File: src/rtl/load_store_unit_pkg.sv
// Shared types and constants for the load/store unit: state encoding,
// func3 codes, default ROB width and the IO region selector.
package load_store_unit_pkg;

  localparam int unsigned LSU_ROB_W = 4;
  localparam logic [1:0]  LSU_IO_HI = 2'b11;

  localparam logic [2:0] F3_LB  = 3'b000;
  localparam logic [2:0] F3_LH  = 3'b001;
  localparam logic [2:0] F3_LW  = 3'b010;
  localparam logic [2:0] F3_LBU = 3'b100;
  localparam logic [2:0] F3_LHU = 3'b101;
  localparam logic [2:0] F3_SB  = 3'b000;
  localparam logic [2:0] F3_SH  = 3'b001;
  localparam logic [2:0] F3_SW  = 3'b010;

  typedef enum logic [1:0] {
    ST_IDLE  = 2'd0,
    ST_LOAD  = 2'd1,
    ST_STORE = 2'd2
  } lsu_state_e;

  // Access size in bytes from func3[1:0]: byte, half, word.
  function automatic logic [2:0] lsu_byte_count(input logic [2:0] op);
    case (op[1:0])
      2'b00:   return 3'd1;
      2'b01:   return 3'd2;
      default: return 3'd4;
    endcase
  endfunction

endpackage

File: src/rtl/load_store_unit_if.sv
// Memory-issue, RAM port and CDB signals of the load/store unit.
// Handshake: a request is offered whenever dest != 0; it is taken only when
// the unit is idle and not flushing, which it confirms with a one-cycle recv.
interface load_store_unit_if
  import load_store_unit_pkg::*;
#(
  parameter int unsigned ROB_W = LSU_ROB_W
) ();
  logic             flush_input;
  logic             typ;
  logic [2:0]       op;
  logic [31:0]      rs1;
  logic [31:0]      rs2;
  logic [11:0]      offset;
  logic [ROB_W-1:0] dest;
  logic             io_buffer_full;
  logic [7:0]       mem_din;
  logic [31:0]      mem_a;
  logic [7:0]       mem_dout;
  logic             mem_wr;
  logic [ROB_W-1:0] rob_id;
  logic [31:0]      value;
  logic             recv;
  lsu_state_e       dbg_state;

  modport slave (
    input  flush_input, typ, op, rs1, rs2, offset, dest, io_buffer_full, mem_din,
    output mem_a, mem_dout, mem_wr, rob_id, value, recv, dbg_state
  );

  modport master (
    output flush_input, typ, op, rs1, rs2, offset, dest, io_buffer_full, mem_din,
    input  mem_a, mem_dout, mem_wr, rob_id, value, recv, dbg_state
  );
endinterface

File: src/rtl/load_store_unit_load_extend.sv
// Load result extension: sign- or zero-extends the assembled little-endian
// bytes to 32 bits according to func3.
module lsu_load_extend
  import load_store_unit_pkg::*;
(
  input  logic [2:0]  op_i,
  input  logic [31:0] raw_i,
  output logic [31:0] value_o
);
  logic fill;

  always_comb begin
    fill    = 1'b0;
    value_o = raw_i;
    case (op_i[1:0])
      2'b00: begin
        fill    = ~op_i[2] & raw_i[7];
        value_o = {{24{fill}}, raw_i[7:0]};
      end
      2'b01: begin
        fill    = ~op_i[2] & raw_i[15];
        value_o = {{16{fill}}, raw_i[15:0]};
      end
      default: value_o = raw_i;
    endcase
  end
endmodule

File: src/rtl/load_store_unit.sv
// Byte-serial load/store unit: takes one request from the memory reservation
// station, runs it on the 8-bit RAM port and reports on the MEM CDB lane.
module load_store_unit
  import load_store_unit_pkg::*;
#(
  parameter int unsigned ROB_W = LSU_ROB_W,
  parameter logic [1:0]  IO_HI = LSU_IO_HI
) (
  input logic              clk_in,
  input logic              rst_in,
  load_store_unit_if.slave lsu
);
  lsu_state_e       state_q, state_d;
  // LOAD: index of the coming edge since accept. STORE: next byte to write.
  logic [2:0]       cnt_q, cnt_d;
  logic [2:0]       op_q, op_d;
  logic [ROB_W-1:0] dest_q, dest_d;
  logic [31:0]      rs2_q, rs2_d;
  logic [31:0]      addr_q, addr_d;
  logic [31:0]      buf_q, buf_d;
  logic             flushed_q, flushed_d;
  logic [31:0]      mem_a_q, mem_a_d;
  logic [7:0]       mem_dout_q, mem_dout_d;
  logic             mem_wr_q, mem_wr_d;
  logic [ROB_W-1:0] rob_id_q, rob_id_d;
  logic [31:0]      value_q, value_d;
  logic             recv_q, recv_d;

  logic [2:0]  n_bytes;
  logic [31:0] acc_addr;
  logic [31:0] cur_addr;
  logic [31:0] raw;
  logic [31:0] ext_value;
  logic [7:0]  st_byte;
  logic        io_stall;

  lsu_load_extend u_ext (
    .op_i    (op_q),
    .raw_i   (raw),
    .value_o (ext_value)
  );

  always_comb begin
    n_bytes  = lsu_byte_count(op_q);
    acc_addr = lsu.rs1 + {{20{lsu.offset[11]}}, lsu.offset};
    cur_addr = addr_q + {29'd0, cnt_q};
    io_stall = (addr_q[17:16] == IO_HI) && lsu.io_buffer_full;
    // The last byte of a load is used straight from mem_din on the final edge.
    raw = buf_q;
    case (op_q[1:0])
      2'b00:   raw[7:0]   = lsu.mem_din;
      2'b01:   raw[15:8]  = lsu.mem_din;
      default: raw[31:24] = lsu.mem_din;
    endcase
    case (cnt_q[1:0])
      2'd0:    st_byte = rs2_q[7:0];
      2'd1:    st_byte = rs2_q[15:8];
      2'd2:    st_byte = rs2_q[23:16];
      default: st_byte = rs2_q[31:24];
    endcase
  end

  always_comb begin
    state_d    = state_q;
    cnt_d      = cnt_q;
    op_d       = op_q;
    dest_d     = dest_q;
    rs2_d      = rs2_q;
    addr_d     = addr_q;
    buf_d      = buf_q;
    flushed_d  = flushed_q;
    mem_a_d    = mem_a_q;
    mem_dout_d = mem_dout_q;
    mem_wr_d   = 1'b0;
    rob_id_d   = '0;
    value_d    = '0;
    recv_d     = 1'b0;

    case (state_q)
      ST_IDLE: begin
        if ((lsu.dest != '0) && !lsu.flush_input) begin
          op_d      = lsu.op;
          dest_d    = lsu.dest;
          rs2_d     = lsu.rs2;
          addr_d    = acc_addr;
          buf_d     = '0;
          flushed_d = 1'b0;
          recv_d    = 1'b1;
          mem_a_d   = acc_addr;
          if (lsu.typ) begin
            state_d = ST_STORE;
            if ((acc_addr[17:16] == IO_HI) && lsu.io_buffer_full) begin
              cnt_d = 3'd0;
            end else begin
              mem_dout_d = lsu.rs2[7:0];
              mem_wr_d   = 1'b1;
              cnt_d      = 3'd1;
            end
          end else begin
            state_d = ST_LOAD;
            cnt_d   = 3'd1;
          end
        end
      end

      ST_LOAD: begin
        if (lsu.flush_input) begin
          state_d = ST_IDLE;
          mem_a_d = '0;
        end else begin
          cnt_d = cnt_q + 3'd1;
          if (cnt_q < n_bytes) mem_a_d = cur_addr;
          case (cnt_q)
            3'd2:    buf_d[7:0]   = lsu.mem_din;
            3'd3:    buf_d[15:8]  = lsu.mem_din;
            3'd4:    buf_d[23:16] = lsu.mem_din;
            3'd5:    buf_d[31:24] = lsu.mem_din;
            default: ;
          endcase
          if (cnt_q == n_bytes + 3'd1) begin
            state_d  = ST_IDLE;
            mem_a_d  = '0;
            rob_id_d = dest_q;
            value_d  = ext_value;
          end
        end
      end

      ST_STORE: begin
        // A flushed store still finishes its bytes; only the CDB report is dropped.
        if (lsu.flush_input) flushed_d = 1'b1;
        if (cnt_q < n_bytes) begin
          mem_a_d = cur_addr;
          if (!io_stall) begin
            mem_dout_d = st_byte;
            mem_wr_d   = 1'b1;
            cnt_d      = cnt_q + 3'd1;
          end
        end else begin
          state_d    = ST_IDLE;
          mem_a_d    = '0;
          mem_dout_d = '0;
          if (!(flushed_q || lsu.flush_input)) rob_id_d = dest_q;
        end
      end

      default: state_d = ST_IDLE;
    endcase
  end

  always_ff @(posedge clk_in or posedge rst_in) begin
    if (rst_in) begin
      state_q    <= ST_IDLE;
      cnt_q      <= '0;
      op_q       <= '0;
      dest_q     <= '0;
      rs2_q      <= '0;
      addr_q     <= '0;
      buf_q      <= '0;
      flushed_q  <= 1'b0;
      mem_a_q    <= '0;
      mem_dout_q <= '0;
      mem_wr_q   <= 1'b0;
      rob_id_q   <= '0;
      value_q    <= '0;
      recv_q     <= 1'b0;
    end else begin
      state_q    <= state_d;
      cnt_q      <= cnt_d;
      op_q       <= op_d;
      dest_q     <= dest_d;
      rs2_q      <= rs2_d;
      addr_q     <= addr_d;
      buf_q      <= buf_d;
      flushed_q  <= flushed_d;
      mem_a_q    <= mem_a_d;
      mem_dout_q <= mem_dout_d;
      mem_wr_q   <= mem_wr_d;
      rob_id_q   <= rob_id_d;
      value_q    <= value_d;
      recv_q     <= recv_d;
    end
  end

  assign lsu.mem_a     = mem_a_q;
  assign lsu.mem_dout  = mem_dout_q;
  assign lsu.mem_wr    = mem_wr_q;
  assign lsu.rob_id    = rob_id_q;
  assign lsu.value     = value_q;
  assign lsu.recv      = recv_q;
  assign lsu.dbg_state = state_q;

endmodule

File: src/flat_wrapper.sv
// flat-port wrapper written by rule: the top's interface ports become plain ports
module load_store_unit_flat import load_store_unit_pkg::*;
#(
  parameter int unsigned ROB_W = LSU_ROB_W,
  parameter logic [1:0]  IO_HI = LSU_IO_HI
)
  (clk_in, rst_in, lsu_flush_input, lsu_typ, lsu_op, lsu_rs1, lsu_rs2, lsu_offset, lsu_dest, lsu_io_buffer_full, lsu_mem_din, lsu_mem_a, lsu_mem_dout, lsu_mem_wr, lsu_rob_id, lsu_value, lsu_recv, lsu_dbg_state);
  load_store_unit_if #(.ROB_W(ROB_W)) lsu_i ();
  input logic clk_in;
  input logic rst_in;
  input wire logic [$bits(lsu_i.flush_input)-1:0] lsu_flush_input;
  input wire logic [$bits(lsu_i.typ)-1:0] lsu_typ;
  input wire logic [$bits(lsu_i.op)-1:0] lsu_op;
  input wire logic [$bits(lsu_i.rs1)-1:0] lsu_rs1;
  input wire logic [$bits(lsu_i.rs2)-1:0] lsu_rs2;
  input wire logic [$bits(lsu_i.offset)-1:0] lsu_offset;
  input wire logic [$bits(lsu_i.dest)-1:0] lsu_dest;
  input wire logic [$bits(lsu_i.io_buffer_full)-1:0] lsu_io_buffer_full;
  input wire logic [$bits(lsu_i.mem_din)-1:0] lsu_mem_din;
  output wire logic [$bits(lsu_i.mem_a)-1:0] lsu_mem_a;
  output wire logic [$bits(lsu_i.mem_dout)-1:0] lsu_mem_dout;
  output wire logic [$bits(lsu_i.mem_wr)-1:0] lsu_mem_wr;
  output wire logic [$bits(lsu_i.rob_id)-1:0] lsu_rob_id;
  output wire logic [$bits(lsu_i.value)-1:0] lsu_value;
  output wire logic [$bits(lsu_i.recv)-1:0] lsu_recv;
  output wire logic [$bits(lsu_i.dbg_state)-1:0] lsu_dbg_state;
  assign lsu_i.flush_input = lsu_flush_input;
  assign lsu_i.typ = lsu_typ;
  assign lsu_i.op = lsu_op;
  assign lsu_i.rs1 = lsu_rs1;
  assign lsu_i.rs2 = lsu_rs2;
  assign lsu_i.offset = lsu_offset;
  assign lsu_i.dest = lsu_dest;
  assign lsu_i.io_buffer_full = lsu_io_buffer_full;
  assign lsu_i.mem_din = lsu_mem_din;
  assign lsu_mem_a = lsu_i.mem_a;
  assign lsu_mem_dout = lsu_i.mem_dout;
  assign lsu_mem_wr = lsu_i.mem_wr;
  assign lsu_rob_id = lsu_i.rob_id;
  assign lsu_value = lsu_i.value;
  assign lsu_recv = lsu_i.recv;
  assign lsu_dbg_state = lsu_i.dbg_state;
  load_store_unit #(.ROB_W(ROB_W), .IO_HI(IO_HI)) u_core (.clk_in(clk_in), .rst_in(rst_in), .lsu(lsu_i));
endmodule
File: config.mk
export PLATFORM = asap7
export DESIGN_NAME = load_store_unit_flat
export DESIGN_NICKNAME = d
export VERILOG_FILES = /design/src/rtl/load_store_unit_pkg.sv /design/src/rtl/load_store_unit_if.sv /design/src/rtl/load_store_unit_load_extend.sv /design/src/rtl/load_store_unit.sv /design/src/flat_wrapper.sv
export SDC_FILE = /design/constraint.sdc
export NUM_CORES = 1
export LEC_CHECK = 0
export BUFFER_PORTS_ARGS = -buffer_cell BUFx4_ASAP7_75t_R
export CORE_AREA = 3 3 16.9 24
export CORNER = WC
export CTS_BUF_LIST = BUFx2_ASAP7_75t_R BUFx4_ASAP7_75t_R BUFx8_ASAP7_75t_R
export DETAILED_ROUTE_END_ITERATION = 12
export DIE_AREA = 0 0 19.9 27
export MAX_ROUTING_LAYER = M5
export PLACE_DENSITY_LB_ADDON = 0.08
export SLEW_MARGIN = 5
export SYNTH_ARGS = -nofsm -noshare
export SYNTH_HDL_FRONTEND = slang
export SYNTH_SLANG_ARGS = --single-unit
export TNS_END_PERCENT = 5
File: constraint.sdc
# times in ps, capacitances in fF
create_clock -name clk_in -period 1570 [get_ports clk_in]
set_input_delay 392.5 -clock clk_in [delete_from_list [all_inputs] [get_ports clk_in]]
set_output_delay 392.5 -clock clk_in [all_outputs]
set_load 10 [all_outputs]
==> results of run 1 <==
## per-layer routing
| metal | wire [um] | vias up |
|---|---|---|
| M7 | 0 | - |
| M6 | 0 | 0 |
| M5 | 169 | 0 |
| M4 | 494 | 96 |
| M3 | 1950 | 750 |
| M2 | 1260 | 6680 |
| M1 | - | 4586 |
## logic make-up (layout without fill, tap and decap cells)
group           after synthesis  in the layout
simple gates                369            369
flops                       179            179
compound gates              356            356
xor+xnor                     88             88
fa+ha+maj                     8              8
other cells                   1            179
buf+inv                     232            352
## cell type report
cell class                      instances  area [sq um]
Tie cell                              179          7.83
Clock inverter                          6         0.365
Clock buffer                           25          3.69
Tap cell                              152          4.43
Inverter                              138          6.14
Fill cell                            1566          84.9
Timing Repair Buffer                  183          18.5
Sequential cell                       179          67.9
Multi-Input combinational cell        821          89.9
## flip-flops by register name (all words and copies together) (netlist names)
signal and count:
u_core.addr_q 32, u_core.buf_q 24, u_core.cnt_q 3, u_core.dest_q 4, u_core.flushed_q 1, u_core.lsu.dbg_state 2
u_core.lsu.mem_a 32, u_core.lsu.mem_dout 8, u_core.lsu.mem_wr 1, u_core.lsu.recv 1, u_core.lsu.rob_id 4, u_core.lsu.value 32
u_core.op_q 3, u_core.rs2_q 32
## path summary, 6_finish.rpt
check                                  from                      to  cells after the start
setup / recovery             lsu_offset[11]  u_core.lsu.mem_dout[7]                      9
hold / removal             u_core.dest_q[2]    u_core.lsu.rob_id[2]                      1
setup reg to reg            u_core.cnt_q[1]     u_core.lsu.mem_a[8]                      8
hold reg to reg            u_core.dest_q[2]    u_core.lsu.rob_id[2]                      1
max in group asynchronous            rst_in        u_core.rs2_q[29]                      3
min in group asynchronous            rst_in    u_core.lsu.rob_id[1]                      2
## worst register-to-register path: cells and delay by family (launching register included)
family / cells / stage delay (ps)
flip-flops: 1 / 153
AO/OA/AOI/OAI: 5 / 376
AND/OR/NAND/NOR: 1 / 30
buffers and inverters: 2 / 204
## Yosys cell counts (2+ instances only)
library cell,instances,area [sq um]
NOR2x1,41,3.59
AND5x1,5,0.583
AND4x1,15,1.53
OA221x2,2,0.467
OR5x1,4,0.467
AO32x1,10,1.17
NOR3x1,2,0.321
DFFASRHQNx1,179,67.9
AOI211x1,10,1.75
OAI21x1,15,1.75
AND2x2,42,3.67
XOR2x2,33,5.29
OA22x2,3,0.437
AOI22x1,13,1.90
XNOR2x2,53,8.50
OR2x2,39,3.41
MAJx2,6,0.787
AO31x2,2,0.467
AND3x1,33,2.89
AO221x1,25,3.65
AO22x1,8,1.05
OA21x2,134,13.7
NOR2x2,2,0.292
BUFx2,82,5.98
NAND2x1,120,10.5
INVx1,137,5.99
OA211x2,48,5.60
OR4x1,32,3.27
OA31x2,2,0.437
FAx1,2,0.408
BUFx3,7,0.612
AOI221x1,2,0.408
OR4x2,3,0.350
AOI21x1,13,1.52
AO21x1,65,5.69
AO211x2,2,0.467
OR3x1,24,2.10
BUFx6f,4,0.583
## power by group through the flow
stage / sequential (mW) / clock, mW / combinational, mW
floorplan: 0.195 / 0 / 0.276
global placement: 0.202 / 0 / 0.319
detailed placement: 0.203 / 0 / 0.321
CTS: 0.201 / 0.0697 / 0.323
global route: 0.204 / 0.0730 / 0.336
finish: 0.201 / 0.0690 / 0.321
## metrics by stage
step	worst slack [ps]	utilization [%]	hold slack, ps	instance area, sq um	power [mW]
floorplan	316	-	79.9	179	0.471
finish	646	70.1	83.7	199	0.592
detailed placement	532	68.7	85.7	195	0.524
CTS	655	70.1	84.7	199	0.593
global placement	539	68.7	83.9	195	0.521
global route	633	70.1	87.2	199	0.613
==> flow_summary_export.csv, run 1 <==
group,metric,value,unit
yosys,ys_seq_elements,179,
pwr,power_frac_comb,54.3,%
clock_network,cts_root_buffer,"BUFx4",
worst_hold_path,hold_path_class,"reg -> reg",
yosys,netlist_area,171,sq um
cells_and_area,drive_gt1_share,38.9,%
clock_network,max-clock-path-buffers,2,
sta,slew_headroom,25.9,%
pwr,internal_power,0.346,mW
die,die_area,537,sq um
cells_and_area,n_antenna_cell,0,
die,core,284,sq um
sta,finalSetupViolCount,0,
global_route,grt.m4_usage,3.73,%
yosys,synth-main-ff-cell,"DFFASRHQNx1",
pwr,p_sw,0.243,mW
yosys,syn_inst,1233,
cells_and_area,area_growth,16.1,%
clock_network,clk_latency,122,ps
global_route,groute.usage.overall,11.2,%
sta,fin_skew,9.31,ps
die,placementRows,76,
worst_setup_path,reg2reg_slack,776,ps
yosys,synthAdderAreaFrac,0.698,%
placement,io_buffers,175,
pwr,powerDensity,2980,mW/mm^2
pwr,switching_share,41.2,%
die,die_w,19.9,um
routing,drtIter0Drc,363,
worst_setup_path,path_buf_inv,2,
yosys,synth_compound_area_share,23.8,%
cells_and_area,stdcell_count,1683,
global_route,grt_pass1_vias,11111,
sta,rsz0062_at_grt,"false",
clock_network,cts_max_level,4,
pwr,irDropWorstVdd,1.00,mV
clock_network,postCtsHoldBufs,0,
yosys,synth_comb_area_leader,"compound AO/OA/AOI/OAI gates",
worst_setup_path,crit_type,"in -> reg",
worst_setup_path,cp-end-kind,"flop",
global_route,top_usage_layer,"M3",
worst_setup_path,crit_fanout,60,
sta,tightest_slew,237,ps
run,maxCapViolCount,0,
placement,post-place-cells,1652,
yosys,synth_xor_area_share,8.26,%
clock_network,cts_sinks,179,
yosys,async_reset_ff_share,100,%
sta,fmax,1080,MHz
sta,fin_crit,924,ps
worst_setup_path,path_delay_family,"compound AO/OA/AOI/OAI gates",
sta,hold_violations,0,
sta,tns,0,ps
routing,first_pass_iters,5,
placement,hpwl,3.01,mm
die,start_util,60.3,%
global_route,grt_remaining_overflow,0,
clock_network,cts.reportedPaths.clkPinSlew,27,ps
worst_setup_path,cp_cell_sequence,"BUFx4, INVx3, AND3x1, OA221x2, AO32x1, OR3x1, AND4x2, AO21x1, AOI22x1",
yosys,syn_area_per_cell,0.139,sq um
global_route,grt_max_degree,74,
global_route,m3_usage,17.9,%
yosys,synth_warnings,1,
routing,drt-total-wl,3.87,mm
sta,maxSlewViolCount,0,
yosys,synth_simple_gate_area_share,19.8,%
clock_network,postCtsSetupBuffers,0,
outcome,status,"finished clean",
yosys,netlist-cell-type-count,52,
clock_network,cts_buffers,17,
cells_and_area,final_cell_mix,"DFFASRHQNx1, TIEHIx1, BUFx4",
die,io_pins,176,
routing,wl_per_cell,2.30,um
worst_setup_path,cp.required,1647,ps
cells_and_area,nNetsFinal,1617,
worst_setup_path,crit_slowest_cell,"BUFx4",
worst_setup_path,max_stage_delay,102,ps
global_route,grt_first_pass_wirelength,6.00,mm
sta,finalCritPeriodShare,58.9,%
routing,vias_per_cell,7.20,
yosys,yosysSeqAreaShare,39.6,%
pwr,power_frac_clock,11.7,%
routing,drc_errors,0,
worst_setup_path,cp.arrival,1001,ps
placement,gp_congestion,0.605,
worst_setup_path,worstSetupStartpointType,"primary input",
pwr,leakage,1940,nW
routing,ant_nets,0,
global_route,globalRoutem2Util,17.5,%
pwr,seqPwrFrac,34.0,%
routing,vias,12112,
die,die_y,27,um
clock_network,cts_tree,"built",
clock_network,ctsResizeCount,0,
Power figures use the tool's default switching activity.
==> run 2: changes to the inputs <==
--- a/config.mk
+++ b/config.mk
@@ -6,11 +6,11 @@
 export NUM_CORES = 1
 export LEC_CHECK = 0
 export BUFFER_PORTS_ARGS = -buffer_cell BUFx4_ASAP7_75t_R
-export CORE_AREA = 3 3 16.9 24
+export CORE_AREA = 3 3 17.7 25.2
 export CORNER = WC
 export CTS_BUF_LIST = BUFx2_ASAP7_75t_R BUFx4_ASAP7_75t_R BUFx8_ASAP7_75t_R
 export DETAILED_ROUTE_END_ITERATION = 12
-export DIE_AREA = 0 0 19.9 27
+export DIE_AREA = 0 0 20.7 28.2
 export MAX_ROUTING_LAYER = M5
 export PLACE_DENSITY_LB_ADDON = 0.08
 export SLEW_MARGIN = 5
==> constraint.sdc (replaced) <==
# times in ps, capacitances in fF
create_clock -name clk_in -period 780 [get_ports clk_in]
set_input_delay 195 -clock clk_in [delete_from_list [all_inputs] [get_ports clk_in]]
set_output_delay 195 -clock clk_in [all_outputs]
set_load 10 [all_outputs]
==> flow_summary_export.csv, run 2 (synthesized netlist as in run 1, its figures left out) <==
group,metric,value,unit
worst_setup_path,r2r-start,"u_core.cnt_q[0]",
clock_network,cts_sinks,179,
sta,tightest_slew,242,ps
cells_and_area,n_fill_cell,1807,
clock_network,cts.reportedPaths.clkPinSlew,26,ps
worst_setup_path,worstSetupStartpointType,"flop",
routing,drc_errors,0,
clock_network,cts_root_buffer,"BUFx8",
worst_setup_path,max_stage_delay,146,ps
sta,rsz0062_at_grt,"false",
worst_setup_path,worstReg2RegEnd,"u_core.lsu.mem_a[0]",
sta,maxSlewViolCount,0,
clock_network,postCtsHoldBufs,0,
cells_and_area,n_antenna_cell,0,
global_route,grt_remaining_overflow,0,
sta,fin_crit,662,ps
clock_network,max-clock-path-buffers,2,
clock_network,cts_tree,"built",
die,die_area,584,sq um
die,die_y,28.2,um
placement,io_buffers,175,
routing,drtIter0Drc,309,
routing,ant_nets,0,
cells_and_area,final_cell_mix,"DFFASRHQNx1, TIEHIx1, BUFx4",
clock_network,cts_max_level,4,
die,placementRows,81,
worst_setup_path,cp-end-kind,"flop",
clock_network,ctsResizeCount,0,
clock_network,cts_buffers,17,
routing,wl_per_cell,2.35,um
sta,hold_violations,0,
worst_setup_path,crit_slowest_cell,"DFFASRHQNx1",
worst_setup_path,cp.required,845,ps
cells_and_area,final_core_util,62.6,%
routing,vias,12083,
cells_and_area,area_growth,17.0,%
pwr,powerDensity,6010,mW/mm^2
placement,gp_congestion,0.606,
pwr,leakage,1970,nW
sta,finalCritPeriodShare,84.9,%
routing,first_pass_iters,4,
worst_setup_path,reg2reg_slack,118,ps
sta,tns,0,ps
cells_and_area,final-seq-area,67.9,sq um
cells_and_area,drive_gt1_share,39.2,%
outcome,status,"finished clean",
routing,drt-total-wl,3.99,mm
sta,slew_headroom,24.3,%
worst_hold_path,hold_path_end,"u_core.flushed_q",
sta,finalSetupViolCount,0,
cells_and_area,multi_input_area,89.9,sq um
die,core,320,sq um
die,io_pins,176,
worst_setup_path,crit_type,"reg -> reg",
global_route,groute.usage.overall,10.6,%
sta,fmax,1510,MHz
cells_and_area,stdcell_count,1699,
worst_setup_path,ff2ff_path_depth,7,
placement,post-place-cells,1669,
worst_setup_path,cp_cell_sequence,"INVx1, AND4x1, AO21x1, NOR2x2, AOI221x1, BUFx2, OA21x2",
run,maxCapViolCount,0,
global_route,grt_first_pass_wirelength,6.15,mm
die,die_w,20.7,um
worst_hold_path,min_from,"u_core.flushed_q",
global_route,grt_max_degree,98,
die,start_util,53.5,%
worst_hold_path,hold_path_class,"reg -> reg",
sta,fin_skew,7.63,ps
clock_network,postCtsSetupBuffers,0,
placement,hpwl,3.13,mm
cells_and_area,nNetsFinal,1624,
routing,vias_per_cell,7.11,
pwr,irDropWorstVdd,2.42,mV
global_route,grt_pass1_vias,11272,
worst_hold_path,hold-path-cell-count,1,
worst_setup_path,crit_fanout,15,
clock_network,clk_latency,95,ps
worst_setup_path,cp.arrival,727,ps
==> run 2: changes by cell type in the layout (fill, tap and decap cells not counted) <==
cell | previous run | this run
BUFx3 | 1 | 3
INVx3 | 3 | 6
INVx6 | 0 | 1
BUFx2 | 11 | 9
INVx2 | 5 | 0
INVx4 | 1 | 0
BUFx5 | 2 | 4
INVx5 | 0 | 3
BUFx8 | 18 | 22
BUFx4 | 176 | 175
==> run 2: metrics by stage <==
step	power (mW)	setup slack, ps	instance area (sq um)	hold slack, ps
after global routing	1.25	91.4	200	84.5
after CTS	1.21	116	200	83.1
after detailed placement	1.06	26.0	196	83.3
after global placement	1.05	33.0	196	82.3
final	1.20	118	200	83.3
after floorplan	0.946	131	179	79.9
==> run 2: metal layers <==
metal  up-vias  track usage (%)  wire length, um
M1        4599                -                -
M2        6774             16.3             1370
M3         612             17.3             2050
M4          98             3.03              386
M5           0             2.82              179
M6           0                -                0
M7           -                -                0
==> run 2: area by class of cell <==
type                            instances  share of cell area (%)
Multi-Input combinational cell        821                    44.9
Sequential cell                       179                    33.9
Tap cell                              162                    2.36
Clock inverter                          7                   0.299
Inverter                              138                    3.08
Tie cell                              179                    3.91
Timing Repair Buffer                  190                    9.58
Clock buffer                           23                    1.96
==> run 2: where the power goes <==
part	switching [mW]	total, mW	internal [mW]
registers	0.0725	0.400	0.327
logic	0.350	0.651	0.300
clock network	0.0731	0.152	0.0788
==> run 2: worst max-delay path: cells and delay by family, from the launching register on <==
| kind | cells | cell delay [ps] |
|---|---|---|
| compound gates | 3 | 177 |
| buf+inv | 2 | 198 |
| flops | 1 | 146 |
| simple gates | 2 | 100 |
==> run 2: worst max-delay path by stage <==
stage	start	to	slack (ps)	depth (start not counted)
floorplan	lsu_offset[10]	u_core.lsu.mem_dout[0]	131	10
global placement	lsu_offset[0]	u_core.lsu.mem_dout[1]	33	10
detailed placement	lsu_offset[0]	u_core.lsu.mem_dout[5]	26	10
CTS	u_core.cnt_q[0]	u_core.lsu.mem_dout[4]	116	7
global route	u_core.cnt_q[0]	u_core.lsu.mem_dout[4]	91	7
finish	u_core.cnt_q[0]	u_core.lsu.mem_a[0]	118	7
==> run 3: changes to the inputs <==
--- a/config.mk
+++ b/config.mk
@@ -5,12 +5,13 @@
 export SDC_FILE = /design/constraint.sdc
 export NUM_CORES = 1
 export LEC_CHECK = 0
+export ABC_AREA = 1
 export BUFFER_PORTS_ARGS = -buffer_cell BUFx4_ASAP7_75t_R
-export CORE_AREA = 3 3 17.7 25.2
+export CORE_AREA = 3 3 18 25.6
 export CORNER = WC
 export CTS_BUF_LIST = BUFx2_ASAP7_75t_R BUFx4_ASAP7_75t_R BUFx8_ASAP7_75t_R
 export DETAILED_ROUTE_END_ITERATION = 12
-export DIE_AREA = 0 0 20.7 28.2
+export DIE_AREA = 0 0 21 28.6
 export MAX_ROUTING_LAYER = M5
 export PLACE_DENSITY_LB_ADDON = 0.08
 export SLEW_MARGIN = 5
==> constraint.sdc (replaced) <==
# times in ps, capacitances in fF
create_clock -name clk_in -period 585 [get_ports clk_in]
set_input_delay 146.25 -clock clk_in [delete_from_list [all_inputs] [get_ports clk_in]]
set_output_delay 146.25 -clock clk_in [all_outputs]
set_load 10 [all_outputs]
==> flow_summary_export.csv, run 3 <==
group,metric,value,unit
worst_hold_path,hold_path_class,"reg -> reg",
sta,fin_crit,558,ps
yosys,netlist_area,182,sq um
sta,fmax,1790,MHz
sta,hold_violations,0,
sta,fin_skew,7.97,ps
die,io_pins,176,
clock_network,postCtsHoldBufs,0,
yosys,async_reset_ff_share,100,%
worst_setup_path,cp-end-kind,"flop",
die,die_y,28.6,um
clock_network,max-clock-path-buffers,2,
sta,maxSlewViolCount,0,
sta,rsz0062_at_grt,"false",
routing,drc_errors,0,
worst_setup_path,cp.arrival,625,ps
yosys,ys_seq_elements,179,
clock_network,cts_max_level,4,
yosys,yosys.area.top_type,"DFFASRHQNx1",
yosys,synth_top_area_share,37.3,%
sta,finalSetupViolCount,0,
routing,ant_nets,0,
clock_network,clk_latency,96,ps
routing,vias,12882,
routing,vias_per_cell,6.40,
yosys,yosysMostFrequentCell,"INVx1",
yosys,syn_area_per_cell,0.130,sq um
placement,io_buffers,175,
sta,finalCritPeriodShare,95.3,%
worst_setup_path,worstSetupStartpointType,"flop",
routing,drtIter0Drc,241,
worst_setup_path,crit_fanout,14,
placement,gp_congestion,0.648,
clock_network,cts_tree,"built",
yosys,netlist-cell-type-count,42,
cells_and_area,final_cell_mix,"INVx1, NOR2x1, DFFASRHQNx1, TIEHIx1, BUFx4",
sta,tightest_slew,254,ps
die,placementRows,82,
worst_setup_path,crit_type,"reg -> reg",
clock_network,cts.reportedPaths.clkPinSlew,25,ps
routing,drt-total-wl,4.27,mm
cells_and_area,layout_commonest_cell,"INVx1",
outcome,status,"finished clean",
die,start_util,54.9,%
yosys,ys_top_cells_by_area,"DFFASRHQNx1, NOR2x1, AO21x1",
yosys,yosysSeqAreaShare,37.3,%
clock_network,cts_buffers,17,
run,maxCapViolCount,0,
pwr,leakage,2230,nW
global_route,grt_max_degree,72,
cells_and_area,area_growth,21.7,%
yosys,synth_common_cells,"INVx1, NOR2x1, DFFASRHQNx1",
sta,tns,0,ps
yosys,syn_inst,1397,
sta,slew_headroom,20.6,%
clock_network,postCtsSetupBuffers,0,
pwr,irDropWorstVdd,4.04,mV
global_route,grt_first_pass_wirelength,6.58,mm
global_route,groute.usage.overall,11.2,%
pwr,powerDensity,7480,mW/mm^2
global_route,grt_remaining_overflow,0,
routing,wl_per_cell,2.12,um
clock_network,cts_root_buffer,"BUFx8",
sta,hold-worst-slack,83.4,ps
cells_and_area,drive_gt1_share,29.9,%
routing,first_pass_iters,4,
cells_and_area,n_antenna_cell,0,
yosys,synth_warnings,1,
yosys,synth-main-ff-cell,"DFFASRHQNx1",
global_route,grt_pass1_vias,12349,
die,die_area,601,sq um
cells_and_area,nNetsFinal,1936,
placement,hpwl,3.64,mm
clock_network,cts_sinks,179,
worst_setup_path,cp.required,652,ps
die,die_w,21,um
die,core,331,sq um
clock_network,ctsResizeCount,0,
==> run 3: per-stage QoR <==
stage	setup slack, ps	cell area [sq um]	utilization [%]	power (mW)	cells
detailed placement	-40.8	217	65.5	1.47	1983
CTS	27.7	221	66.8	1.66	2012
global placement	-35.0	217	65.5	1.46	1983
floorplan	22.2	190	-	1.28	1575
global route	8.40	221	66.8	1.72	2012
finish	27.3	221	66.8	1.65	2012
==> run 3: path summary, 6_finish.rpt <==
path / from / endpoint / slack (ps) / cells after the start
min reg2reg: u_core.lsu.mem_a[17] / u_core.lsu.mem_a[17] / 83 / 1
min: u_core.lsu.mem_a[17] / u_core.lsu.mem_a[17] / 83 / 1
max in group asynchronous: rst_in / u_core.rs2_q[0] / 313 / 3
max reg2reg: u_core.cnt_q[1] / u_core.lsu.mem_a[9] / 27 / 8
min in group asynchronous: rst_in / u_core.lsu.mem_a[8] / 92 / 2
max: u_core.cnt_q[1] / u_core.lsu.mem_a[9] / 27 / 8
==> run 3: logic make-up (layout without fill, tap and decap cells) <==
family | after synthesis | in the layout | synth area share, %
compound gates | 392 | 392 | 22.9
xor+xnor | 73 | 73 | 6.46
fa+ha+maj | 2 | 2 | 0.225
buf+inv | 280 | 553 | 8.47
flops | 179 | 179 | 37.3
other cells | 1 | 179 | 0.0241
simple gates | 470 | 470 | 24.6
==> run 3: area by class of cell <==
cell class	count	area (sq um)
Clock inverter	5	0.321
Inverter	222	10.0
Sequential cell	179	67.9
Tie cell	179	7.83
Timing Repair Buffer	302	27.9
Multi-Input combinational cell	937	98.5
Clock buffer	24	3.99
Tap cell	164	4.78
Fill cell	1877	110
==> run 3: layer usage <==
layer  wire length [um]  share of wire [%]  vias to the layer above  GRT usage, %
M7                    0                  0                        -             -
M6                    0                  0                        0             -
M5                  192                4.5                        0          2.80
M4                  416                9.8                      121          2.93
M3                 2290                 54                      556          19.3
M2                 1370                 32                     7032          16.3
M1                    -                  -                     5173             -
==> run 3: critical path, stage by stage (launching register included) <==
cell and delay (ps):
DFFASRHQNx1 107, BUFx3 64, AOI22x1 30, AO21x1 82, NAND2x1 58, OR3x1 72
XOR2x2 55, AO21x1 29, AO21x1 28
==> run 3: where the power goes <==
group | switching [mW] | total (mW) | internal [mW]
sequential | 0.0936 | 0.503 | 0.410
clock | 0.0925 | 0.196 | 0.104
combinational | 0.573 | 0.955 | 0.380
total | 0.759 | 1.65 | 0.893
